**config.mk**
```make
export PLATFORM = asap7
export DESIGN_NAME = dds_meter
export DESIGN_NICKNAME = d
export VERILOG_FILES = /design/src/rtl/dds_pkg.sv /design/src/rtl/dds_xing_det.sv /design/src/rtl/dds_meter.sv
export SDC_FILE = /design/constraint.sdc
export NUM_CORES = 1
export LEC_CHECK = 0
export BUFFER_PORTS_ARGS = -buffer_cell BUFx2_ASAP7_75t_R
export CELL_PAD_IN_SITES_DETAIL_PLACEMENT = 1
export CELL_PAD_IN_SITES_GLOBAL_PLACEMENT = 1
export CORE_ASPECT_RATIO = 0.9
export CORE_MARGIN = 1.5
export CORE_UTILIZATION = 25
export CORNER = BC
export CTS_CLUSTER_SIZE = 40
export DETAILED_ROUTE_END_ITERATION = 6
export MAX_ROUTING_LAYER = M5
export PLACE_DENSITY = 0.6
export SETUP_SLACK_MARGIN = 5.0
export SLEW_MARGIN = 20
export SYNTH_ARGS = -nofsm -noshare
export SYNTH_HDL_FRONTEND = slang
export SYNTH_SLANG_ARGS = --single-unit
```
**constraint.sdc**
```tcl
# times in ps, capacitances in fF
create_clock -name clk -period 275 [get_ports clk]
set_clock_uncertainty 10 [all_clocks]
set_input_delay 13.75 -clock clk [delete_from_list [all_inputs] [get_ports clk]]
set_output_delay 13.75 -clock clk [all_outputs]
set_load 3 [all_outputs]
```
**src/rtl/dds_pkg.sv**
```systemverilog
// Shared definitions for the DDS receive-side meter: FSM state codes and
// offset-binary threshold helpers.
package dds_pkg;

  typedef logic [1:0] dds_state_t;

  localparam logic [1:0] ST_IDLE  = 2'd0;
  localparam logic [1:0] ST_ARMED = 2'd1;
  localparam logic [1:0] ST_HIGH  = 2'd2;
  localparam logic [1:0] ST_LOW   = 2'd3;

  // DDS samples are unsigned offset-binary: code MID represents zero amplitude.
  function automatic int unsigned dds_mid(input int unsigned amp_w);
    return int'(1) << (amp_w - 1);
  endfunction

  function automatic int unsigned dds_hi(input int unsigned amp_w, input int unsigned hyst);
    return dds_mid(amp_w) + hyst;
  endfunction

  function automatic int unsigned dds_lo(input int unsigned amp_w, input int unsigned hyst);
    return dds_mid(amp_w) - hyst;
  endfunction

  function automatic int dds_centered(input int unsigned code, input int unsigned amp_w);
    return int'(code) - int'(dds_mid(amp_w));
  endfunction

endpackage

```
**src/rtl/dds_xing_det.sv**
```systemverilog
// Hysteresis comparator for dds_meter: combinational above/below level flags
// plus a registered strobe marking each rising mid-scale crossing.
module dds_xing_det
  import dds_pkg::*;
#(
  parameter int MAX_AMP = 8,
  parameter int HYST    = 4
) (
  input  logic               clk,
  input  logic               res,
  input  logic               sample_valid,
  input  logic [MAX_AMP-1:0] sample,
  output logic               above,
  output logic               below,
  output logic               rise
);

  localparam logic [MAX_AMP-1:0] HI = MAX_AMP'(dds_hi(MAX_AMP, HYST));
  localparam logic [MAX_AMP-1:0] LO = MAX_AMP'(dds_lo(MAX_AMP, HYST));

  logic low_q, low_d;
  logic rise_q, rise_d;

  assign above = (sample >= HI);
  assign below = (sample <= LO);

  // low_q remembers which side of the band the last out-of-band sample was on
  always_comb begin
    low_d = low_q;
    if (sample_valid && below) begin
      low_d = 1'b1;
    end else if (sample_valid && above) begin
      low_d = 1'b0;
    end
    rise_d = sample_valid && above && low_q;
  end

  always_ff @(posedge clk or posedge res) begin
    if (res) begin
      low_q  <= 1'b0;
      rise_q <= 1'b0;
    end else begin
      low_q  <= low_d;
      rise_q <= rise_d;
    end
  end

  assign rise = rise_q;

endmodule

```
**src/rtl/dds_meter.sv**
```systemverilog
// Period and amplitude-extreme meter for a DDS sample stream. Define
// DDS_METER_AVG_EN to publish one averaged result per four waveform cycles.
module dds_meter
  import dds_pkg::*;
#(
  parameter int MAX_AMP   = 8,
  parameter int CNT_WIDTH = 16,
  parameter int HYST      = 4
) (
  input  logic                 clk,
  input  logic                 res,
  input  logic                 sample_valid,
  input  logic [MAX_AMP-1:0]   sample,
  output logic                 meas_valid,
  output logic [CNT_WIDTH-1:0] period,
  output logic [MAX_AMP-1:0]   peak,
  output logic [MAX_AMP-1:0]   trough,
  output logic                 locked,
  output logic                 timeout
);

  function automatic logic [MAX_AMP-1:0] amp_max(input logic [MAX_AMP-1:0] a,
                                                 input logic [MAX_AMP-1:0] b);
    return (a > b) ? a : b;
  endfunction

  function automatic logic [MAX_AMP-1:0] amp_min(input logic [MAX_AMP-1:0] a,
                                                 input logic [MAX_AMP-1:0] b);
    return (a < b) ? a : b;
  endfunction

  logic above, below, rise;

  dds_xing_det #(
    .MAX_AMP(MAX_AMP),
    .HYST   (HYST)
  ) u_xing (
    .clk         (clk),
    .res         (res),
    .sample_valid(sample_valid),
    .sample      (sample),
    .above       (above),
    .below       (below),
    .rise        (rise)
  );

  dds_state_t           state_q, state_d;
  logic [CNT_WIDTH-1:0] cnt_q, cnt_d;
  logic [MAX_AMP-1:0]   pk_q, pk_d;
  logic [MAX_AMP-1:0]   tr_q, tr_d;
  logic [CNT_WIDTH-1:0] period_q, period_d;
  logic [MAX_AMP-1:0]   peak_q, peak_d;
  logic [MAX_AMP-1:0]   trough_q, trough_d;
  logic                 pub_q, pub_d;
  logic                 locked_q, locked_d;
  logic                 timeout_q, timeout_d;

`ifdef DDS_METER_AVG_EN
  logic [CNT_WIDTH+1:0] acc_q, acc_d, acc_sum;
  logic [1:0]           grp_q, grp_d;
  logic [MAX_AMP-1:0]   gpk_q, gpk_d, gpk_nx;
  logic [MAX_AMP-1:0]   gtr_q, gtr_d, gtr_nx;
`endif

  always_comb begin
    state_d   = state_q;
    cnt_d     = cnt_q;
    pk_d      = pk_q;
    tr_d      = tr_q;
    period_d  = period_q;
    peak_d    = peak_q;
    trough_d  = trough_q;
    pub_d     = 1'b0;
    locked_d  = locked_q;
    timeout_d = 1'b0;
`ifdef DDS_METER_AVG_EN
    acc_d   = acc_q;
    grp_d   = grp_q;
    gpk_d   = gpk_q;
    gtr_d   = gtr_q;
    acc_sum = acc_q + {2'b00, cnt_q};
    gpk_nx  = amp_max(gpk_q, pk_q);
    gtr_nx  = amp_min(gtr_q, tr_q);
`endif

    if (sample_valid) begin
      case (state_q)
        ST_IDLE: begin
          if (below) state_d = ST_ARMED;
        end
        ST_ARMED: begin
          if (above) begin
            state_d = ST_HIGH;
            cnt_d   = CNT_WIDTH'(1);
            pk_d    = sample;
            tr_d    = sample;
          end
        end
        default: begin
          if (above && (state_q == ST_LOW)) begin
            // Rising crossing: the crossing sample opens the next cycle.
`ifdef DDS_METER_AVG_EN
            if (grp_q == 2'd3) begin
              period_d = acc_sum[CNT_WIDTH+1:2];
              peak_d   = gpk_nx;
              trough_d = gtr_nx;
              pub_d    = 1'b1;
              locked_d = 1'b1;
              acc_d    = '0;
              grp_d    = 2'd0;
              gpk_d    = '0;
              gtr_d    = '1;
            end else begin
              acc_d = acc_sum;
              grp_d = grp_q + 2'd1;
              gpk_d = gpk_nx;
              gtr_d = gtr_nx;
            end
`else
            period_d = cnt_q;
            peak_d   = pk_q;
            trough_d = tr_q;
            pub_d    = 1'b1;
            locked_d = 1'b1;
`endif
            state_d = ST_HIGH;
            cnt_d   = CNT_WIDTH'(1);
            pk_d    = sample;
            tr_d    = sample;
          end else if (&cnt_q) begin
            timeout_d = 1'b1;
            locked_d  = 1'b0;
            state_d   = ST_IDLE;
            cnt_d     = '0;
            pk_d      = '0;
            tr_d      = '1;
`ifdef DDS_METER_AVG_EN
            acc_d = '0;
            grp_d = 2'd0;
            gpk_d = '0;
            gtr_d = '1;
`endif
          end else begin
            cnt_d = cnt_q + CNT_WIDTH'(1);
            pk_d  = amp_max(pk_q, sample);
            tr_d  = amp_min(tr_q, sample);
            if (below) state_d = ST_LOW;
          end
        end
      endcase
    end
  end

  always_ff @(posedge clk or posedge res) begin
    if (res) begin
      state_q   <= ST_IDLE;
      cnt_q     <= '0;
      pk_q      <= '0;
      tr_q      <= '1;
      period_q  <= '0;
      peak_q    <= '0;
      trough_q  <= '0;
      pub_q     <= 1'b0;
      locked_q  <= 1'b0;
      timeout_q <= 1'b0;
`ifdef DDS_METER_AVG_EN
      acc_q <= '0;
      grp_q <= 2'd0;
      gpk_q <= '0;
      gtr_q <= '1;
`endif
    end else begin
      state_q   <= state_d;
      cnt_q     <= cnt_d;
      pk_q      <= pk_d;
      tr_q      <= tr_d;
      period_q  <= period_d;
      peak_q    <= peak_d;
      trough_q  <= trough_d;
      pub_q     <= pub_d;
      locked_q  <= locked_d;
      timeout_q <= timeout_d;
`ifdef DDS_METER_AVG_EN
      acc_q <= acc_d;
      grp_q <= grp_d;
      gpk_q <= gpk_d;
      gtr_q <= gtr_d;
`endif
    end
  end

  // Every publish coincides with the detector's rise strobe.
  assign meas_valid = pub_q & rise;
  assign period     = period_q;
  assign peak       = peak_q;
  assign trough     = trough_q;
  assign locked     = locked_q;
  assign timeout    = timeout_q;

endmodule
```
==> impl_results.md, run 1 <==
* Clock Sinks at 71
* Max-cap check violation count at 0
* Buffers and inverters on the worst path at 0
* P_leak at 32.0 nW
* Die Area at 315 µm²
* DR vias/cell at 5.98
* Root buf cell: BUFx4
* DIE WIDTH at 18.5 µm
* Share of layout cells above drive strength 1 at 0.401
* Worst Path Required at 299 ps
* CP delay by family, top: simple AND/OR/NAND/NOR gates
* CP cell instances: OR4x1 -> NOR2x1 -> NAND2x1 -> AO21x1 -> AOI22x1 -> OA22x2
* Core area at 213 µm²
* Antenna viol nets, final at 0
* Asr flop ratio synth at 1.00
* Core Util, Final at 0.312
* Synth top cells by count: 71 x DFFASRHQNx1, 63 x INVx1, 42 x NAND2x1, 36 x OA21x2, 13 x OA211x2
* N_diodes at 0
* Mean area per synthesized cell at 0.150 µm²
* Unrepaired setup endpoints after global routing: false
* Critical path class: register to register
* Starting density of the core at 0.254
* First-pass GRT wire length at 1820 µm
* Largest net degree at the start of global routing at 42
* Slowest Stage Delay on Critical Path at 56 ps
* Top-count cell post-synth: DFFASRHQNx1
* Layer with the highest usage: M2
* Routed len/inst at 1.85 µm
* # setup viols final at 0
* Pwr dens at 25400 nW/µm²
* Final #Nets at 517
* Rows at 51
* GPL Wtd Cong at 0.589
* Multi-input gate area at 22.8 µm²
* Slowest library cell on the worst path: DFFASRHQNx1
* Status: complete, no violations
* Worst Tran Pin Value at 131 ps
* H-tree levels at 3
* Ys Warns at 1
* Period utilization at 0.886
* Placed Cells incl. Taps at 574
* Max Slew Vio Count at 0
* TritonRoute pass-1 iters at 3
* Post-CTS resize count at 0
* Final min period at 244 ps
* Fillers at 1159
* Netlist Area Pre-Place at 54.3 µm²
* Post-synth top flop: DFFASRHQNx1
* Design area at 66.7 µm²
* Gate Count Post-Synth at 362
* DRC viols at 0
* M2 GRT Util at 0.104
* CTS tree: built
* GR Overflow Total at 0
* Chip height at 17.0 µm
* Fmax at 4100 MHz
* Skew-Pair Late Insertion Delay at 48 ps
* Number of global-route vias before repair at 3520
* Share of the yosys chip area belonging to registers at 0.496
* GRT Overall Usage at 0.0585
* Peak VDD IR at 5.57 mV
* Top cell type's share of synthesized area at 0.496
* Post-DP HPWL at 842 µm
* Synth top area cells: DFFASRHQNx1 50%, NAND2x1 6.8%, OA21x2 6.8%
* Via count at 3668
* I/O pin count at 46
* Final hold violation count at 0
* Placed Instance Area at 63.2 µm²
* Port bufs at 45
* Worst hold path class: primary input to register
* Clock slew at reported path FFs at 20 ps
* Crit path capture type: register
* Post-route setup TNS at 0 ps
* Area grow syn2layout at 22.9%
* Global Route M3 Usage at 0.0880
* CTS Buf Count at 9
* Slew margin rel. at 0.589
* Seq. cell area at 26.9 µm²
* Crit path launch type: register
* Distinct cells, synth at 45
* Data arrival, critical path at 267 ps
* Bufs on Longest Clock Path at 2
* Highest net fanout along the worst path at 9
* Non-Filler Instances at 613
* Post-CTS Setup Repair Bufs at 0
* Total Wirelength at 1130 µm
* Drt first-iter violations at 115
* Number of synthesized register bits at 71
* M4 usage at 0.0177
* Cell taking the most area after synthesis: DFFASRHQNx1
-- worst paths after layout --
kind | start | endpoint | slack, ps | cells after the start
hold reg to reg | u_xing.low_q | u_xing.low_q | 29 | 1
setup / recovery | cnt_q[8] | tr_q[7] | 31 | 6
hold / removal | sample[6] | tr_q[6] | 2 | 4
setup reg to reg | cnt_q[8] | tr_q[7] | 31 | 6
max in group asynchronous | res | pk_q[5] | 163 | 6
min in group asynchronous | res | cnt_q[8] | 11 | 5
-- kinds of logic (layout without fill, tap and decap cells) --
| kind of cell | count (synthesis) | in the layout | synth area share |
|---|---|---|---|
| AO/OA/AOI/OAI | 97 | 97 | 0.212 |
| XOR/XNOR | 14 | 14 | 0.0414 |
| adder cells (fa/ha/maj) | 1 | 1 | 0.00242 |
| other | 1 | 71 | 0.000806 |
| flip-flops | 71 | 71 | 0.496 |
| buffers and inverters | 81 | 160 | 0.0836 |
| AND/OR/NAND/NOR | 97 | 97 | 0.164 |
-- state kept, by name, summed over array words and instances, names as in the netlist, 2 cells and up --
signal / count
peak: 8
period: 16
pk_q: 8
cnt_q: 16
state_q: 2
trough: 8
tr_q: 8
-- worst min-delay path, delay by kind of cell --
kind / cells / cell delay [ps]
buffers and inverters: 3 / 41
AO/OA/AOI/OAI: 1 / 18
-- per-layer routing --
| layer | wire length, µm | part of all wire |
|---|---|---|
| M2 | 487 | 0.43 |
| M3 | 552 | 0.49 |
| M4 | 72 | 0.064 |
| M5 | 19 | 0.017 |
| M6 | 0 | 0 |
| M7 | 0 | 0 |
-- per-stage QoR --
step / hold WS, ps / total power, W / setup WS, ps
floorplan: 8.64 / 0.00125 / 45.1
global placement: 28.1 / 0.00141 / 31.6
detailed placement: 28.5 / 0.00142 / 28.7
CTS: 0.111 / 0.00171 / 31.9
global route: 0.819 / 0.00177 / 22.1
finish: 1.62 / 0.00169 / 31.3
-- power by group --
group          internal, W  leakage [nW]  switching (W)
sequential        0.000570          8.25       0.000106
clock             0.000143          1.45       0.000146
combinational     0.000369          22.3       0.000360
total              0.00108          32.0       0.000612
-- final cells by class --
type                    count  share of cell area
flip-flops and latches     71               0.404
repair buffers             81              0.0949
clock buffers              12              0.0225
inverters                  63              0.0418
clock inverters             4             0.00481
well taps                 102              0.0446
multi-input cells         209               0.341
tie cells                  71              0.0466
-- timing repair --
item                                    CTS  global route
endpoints found under the hold margin    45             3
endpoints found under the setup margin    0             0
hold buffers                             20             3
-- cells in the final DEF, fill, tap and decap left out, types with 12 or more instances in the layout --
master,instances
BUFx2,68
OA211x2,13
NAND2x1,42
OA21x2,36
XOR2x2,12
INVx1,61
DFFASRHQNx1,71
TIEHIx1,71
No activity file was read; power rests on OpenSTA's default activity.
==> run 2: changes to the inputs <==
clock period = 260 ps   (was 275 ps; I/O delays follow)
==> impl_results.md, run 2 (synthesis results as in run 1) <==
* Status: complete, no violations
* Sequential Power Share at 0.394 (-0.005)
* DIE WIDTH at 18.5 µm (unchanged)
* Skew-Pair Late Insertion Delay at 47 ps (about the same)
* Data arrival, critical path at 260 ps (-7 ps)
* Starting density of the core at 0.254 (unchanged)
* Share of layout cells above drive strength 1 at 0.411 (+0.0100)
* Drt first-iter violations at 58 (-50%)
* # setup viols final at 0 (unchanged)
* Setup ws final at 23.3 ps (-8.07 ps)
* Chip height at 17.0 µm (unchanged)
* Max Slew Vio Count at 0 (unchanged)
* Rows at 51 (unchanged)
* Largest net degree at the start of global routing at 27 (-36%)
* Worst Tran Pin Value at 107 ps (-24.6 ps)
* Max-cap check violation count at 0 (unchanged)
* Critical path class: register to register
* Final #Nets at 527 (+1.9%)
* Crit path launch type: register
* Final total power at 0.00179 W (+6.0%)
* Placed Instance Area at 64.0 µm² (+1.3%)
* Port bufs at 45 (unchanged)
* First-pass GRT wire length at 1880 µm (+3.7%)
* Fmax at 4220 MHz (+2.9%)
* Cell Int Power at 0.00116 W (+7.6%)
* Clock network fraction of total power at 0.165 (-0.006)
* Unrepaired setup endpoints after global routing: false
* Total Wirelength at 1160 µm (+2.2%)
* DRC viols at 0 (unchanged)
* Combinational share of power at 0.441 (+0.011)
* Commonest non-fill, non-tap cells in the layout: 71 x DFFASRHQNx1, 71 x TIEHIx1, 67 x BUFx2, 61 x INVx1, 41 x NAND2x1
* Post-route setup TNS at 0 ps (unchanged)
* N_diodes at 0 (unchanged)
* Pwr dens at 26600 nW/µm² (+4.9%)
* Net Sw Frac at 0.351 (-0.0100)
* Design area at 67.4 µm² (+1.0%)
* Worst hold path class: primary input to register
* CTS Buf Count at 9 (unchanged)
* GRT Overall Usage at 0.0611 (+0.00263)
* Slew margin rel. at 0.666 (+0.0769)
* Post-DP HPWL at 873 µm (+3.6%)
* Period utilization at 0.911 (+0.0245)
* Final hold violation count at 0 (unchanged)
* P_leak at 33.0 nW (+3.1%)
* GPL Wtd Cong at 0.589 (about the same)
* Bufs on Longest Clock Path at 2 (unchanged)
* DR vias/cell at 5.98 (about the same)
* Highest net fanout along the worst path at 8 (-1)
* Core area at 213 µm² (unchanged)
* Number of global-route vias before repair at 3713 (+5.5%)
* Clock Sinks at 71 (unchanged)
* Antenna viol nets, final at 0 (unchanged)
* Pre-CTS WS at 17.6 ps (-11.1 ps)
* CTS tree: built
* H-tree levels at 3 (unchanged)
* Peak VDD IR at 4.83 mV (-13%)
* GR Overflow Total at 0 (unchanged)
* Worst Path Required at 283 ps (-15 ps)
* Root buf cell: BUFx4
* Final min period at 237 ps (-6.93 ps)
* Crit path capture type: register
* Die Area at 315 µm² (unchanged)
* NetSw at 0.000631 W (+3.0%)
* Via count at 3709 (+1.1%)
* TritonRoute pass-1 iters at 4 (+1)
* Clock slew at reported path FFs at 16 ps (-3 ps)
* Area grow syn2layout at 24.2%
* Routed len/inst at 1.87 µm (+1.1%)
* I/O pin count at 46 (unchanged)
## run 2: changes by cell type in the layout (fill, tap and decap cells not counted)
| cell | before | now |
|---|---|---|
| BUFx3 | 9 | 22 |
| BUFx6f | 4 | 2 |
| INVx3 | 2 | 0 |
| INVx4 | 2 | 0 |
| BUFx2 | 68 | 67 |
| BUFx8 | 2 | 3 |
| NAND2x1 | 42 | 41 |
| NAND2x2 | 0 | 1 |
## run 2: area by class of cell
cell class,instances,area (µm²)
tie cells,71,3.11
multi-input cells,209,22.8
inverters,63,2.78
repair buffers,91,7.10
clock buffers,13,1.68
flip-flops and latches,71,26.9
well taps,102,2.97
fillers,1188,146
## run 2: path summary, 6_finish.rpt
check,startpoint,endpoint,slack [ps],cells past startpoint
max,pk_q[6],pk_q[0],23,6
min,sample[1],tr_q[1],4,4
max reg2reg,pk_q[6],pk_q[0],23,6
min reg2reg,u_xing.low_q,u_xing.low_q,29,1
max in group asynchronous,res,peak[0],158,6
min in group asynchronous,res,period[9],9,5
## run 2: critical path: stages (launching register included)
cell and delay (ps):
DFFASRHQNx1 55, XOR2x2 29, AND5x1 34, AO221x1 29
AO22x2 28, OA211x2 23, AO21x2 12
## run 2: timing repair
action	in CTS	in global routing
hold buffers	21	1
hold endpoints to repair	43	1
gates resized for setup	0	1
setup endpoints to repair	0	1
setup buffers	0	0
## run 2: stage by stage
stage	instances	hold WS, ps	util
after floorplan	432	7.89	-
after global placement	585	27.5	0.300
after detailed placement	585	27.6	0.300
after CTS	619	0.0705	0.315
after global routing	620	0.113	0.316
final	620	3.52	0.316
## run 2: power by group through the flow
stage               clock network [W]  registers, W  logic (W)
floorplan                           0      0.000719   0.000599
global placement                    0      0.000718   0.000787
global route                 0.000315      0.000718   0.000837
finish                       0.000296      0.000707   0.000792
CTS                          0.000303      0.000709   0.000804
detailed placement                  0      0.000719   0.000793
## run 2: per-layer routing
metal | track usage | routed length, µm
M4 | 0.0222 | 78
M7 | - | 0
M3 | 0.0955 | 579
M5 | 0.00814 | 18
M6 | - | 0
M2 | 0.102 | 481
==> run 3: changes to the inputs <==
CTS_BUF_LIST = BUFx4_ASAP7_75t_R   (was default)
REMOVE_ABC_BUFFERS = 1   (was default)
==> impl_results.md, run 3 (synthesis results as in run 1) <==
* Commonest non-fill, non-tap cells in the layout: 71 x DFFASRHQNx1, 71 x TIEHIx1, 68 x BUFx2, 61 x INVx1, 42 x NAND2x1
* Hold-fix buffers, CTS at 22 (+4.8%)
* Largest net degree at the start of global routing at 46 (+70%)
* Bufs on Longest Clock Path at 2 (unchanged)
* Worst Tran Pin Value at 103 ps (-3.61 ps)
* Die Area at 315 µm² (unchanged)
* Area grow syn2layout at 23.0%
* Placed Cells incl. Taps at 582 (-0.51%)
* R2R Path Start: cnt_q[8]
* CP cell instances: OR4x1 -> NOR2x1 -> OA211x2 -> NOR2x1 -> AOI22x1 -> OA22x2 -> BUFx2
* GRT Overall Usage at 0.0586 (-0.00246)
* Starting density of the core at 0.254 (unchanged)
* Final total power at 0.00174 W (-2.8%)
* Most used cell, CP: NOR2x1
* Core area at 213 µm² (unchanged)
* Setup ws final at 16.1 ps (-7.12 ps)
* Drt first-iter violations at 87 (+50%)
* Data arrival, critical path at 267 ps (+7 ps)
* Post-DP HPWL at 832 µm (-4.7%)
* Slowest library cell on the worst path: DFFASRHQNx1
* DR vias/cell at 5.89 (-1.6%)
* Number of global-route vias before repair at 3668 (-1.2%)
* Non-Filler Instances at 620 (unchanged)
* Unrepaired setup endpoints after global routing: false
* Total Wirelength at 1120 µm (-2.9%)
* Worst Setup SP: cnt_q[8]
* Status: complete, no violations
* CTS Buf Count at 9 (unchanged)
* DIE WIDTH at 18.5 µm (unchanged)
* Post-CTS resize count at 0 (unchanged)
* Highest net fanout along the worst path at 8 (unchanged)
* TritonRoute pass-1 iters at 4 (unchanged)
* Final min period at 244 ps (+7.12 ps)
* Chip height at 17.0 µm (unchanged)
* First-pass GRT wire length at 1830 µm (-3.0%)
* Rows at 51 (unchanged)
* Period utilization at 0.938 (+0.0274)
* Share of layout cells above drive strength 1 at 0.409 (-0.00193)
* CP delay by family, top: compound AO/OA/AOI/OAI gates
* Buffers and inverters on the worst path at 1 (+1)
* Hold Crit Depth at 4 (unchanged)
* Max Slew Vio Count at 0 (unchanged)
* GPL Wtd Cong at 0.568 (-3.6%)
* Hold EP: tr_q[0]
* Peak VDD IR at 5.42 mV (+12%)
* Worst Path Required at 283 ps (about the same)
* I/O pin count at 46 (unchanged)
* Reg2reg setup slack at 16 ps (-7 ps)
* Clock slew at reported path FFs at 17 ps (about the same)
* P_leak at 32.0 nW (-3.0%)
* Routed len/inst at 1.81 µm (-2.9%)
* Crit path capture type: register
* Critical path class: register to register
* Clock Sinks at 71 (unchanged)
* Fmax at 4100 MHz (-2.9%)
* CTS tree: built
* Root buf cell: BUFx4
* Worst hold path class: primary input to register
* Post-route setup TNS at 0 ps (unchanged)
* Reg2Reg Depth at 7 (+1)
* Via count at 3650 (-1.6%)
* N_diodes at 0 (unchanged)
* DRC viols at 0 (unchanged)
* Skew-Pair Late Insertion Delay at 47 ps (about the same)
* RR Endpoint: tr_q[4]
* Pwr dens at 26100 nW/µm² (-1.9%)
* Antenna viol nets, final at 0 (unchanged)
* Final hold violation count at 0 (unchanged)
* Port bufs at 45 (unchanged)
* Hold_sp: sample[0]
* # setup viols final at 0 (unchanged)
* Final #Nets at 525 (-0.38%)
* Fillers at 1199 (+0.93%)
* Pre-CTS WS at 18.0 ps (+0.388 ps)
* GR Overflow Total at 0 (unchanged)
* H-tree levels at 3 (unchanged)
* Core Util, Final at 0.313 (-0.00301)
* Crit path launch type: register
* Slowest Stage Delay on Critical Path at 56 ps (about the same)
* Post-CTS Setup Repair Bufs at 0 (unchanged)
* Max-cap check violation count at 0 (unchanged)
* Slew margin rel. at 0.677 (+0.0113)
## run 3: worst register-to-register path, stage by stage, from the launching register on
cell	delay [ps]
DFFASRHQNx1	56
OR4x1	37
NOR2x1	20
OA211x2	28
NOR2x1	11
AOI22x1	30
OA22x2	26
BUFx2	12
## run 3: final cells by class
type / instances / area, µm² / area share
repair buffers: 89 / 6.85 / 0.103
tie cells: 71 / 3.11 / 0.0465
flip-flops and latches: 71 / 26.9 / 0.403
multi-input cells: 209 / 22.8 / 0.341
clock inverters: 5 / 0.321 / 0.00481
inverters: 63 / 2.78 / 0.0417
well taps: 102 / 2.97 / 0.0446
clock buffers: 10 / 1.02 / 0.0153
## run 3: through the flow
step	hold WS [ps]	area, µm²
floorplan	7.89	55.5
global placement	26.7	63.7
detailed placement	27.2	63.7
CTS	0.122	66.7
global route	1.75	66.7
finish	2.89	66.7
## run 3: how the worst max path moves through the flow
stage | to | slack, ps | cells past startpoint
6_report | tr_q[4] | 16 | 7
5_1_grt | tr_q[4] | 6 | 7
3_5_place_dp | trough[0] | 18 | 9
2_1_floorplan | peak[0] | -64 | 7
3_3_place_gp | trough[7] | 22 | 9
4_1_cts | tr_q[4] | 17 | 7
## run 3: report_power, final
part	switching (W)	leakage, nW	internal [W]	total (W)
Sequential	0.000101	8.25	0.000603	0.000704
Clock	0.000145	0.957	0.0000987	0.000244
Combinational	0.000394	22.8	0.000402	0.000796
## run 3: per-layer routing
metal / GRT usage / share of wire / vias up / routed length [µm]
M1: - / - / 1428 / -
M2: 0.101 / 0.42 / 2033 / 470
M3: 0.0857 / 0.47 / 147 / 527
M4: 0.0143 / 0.069 / 42 / 78
M5: 0.0208 / 0.042 / 0 / 47
M6: - / 0 / 0 / 0
M7: - / 0 / - / 0
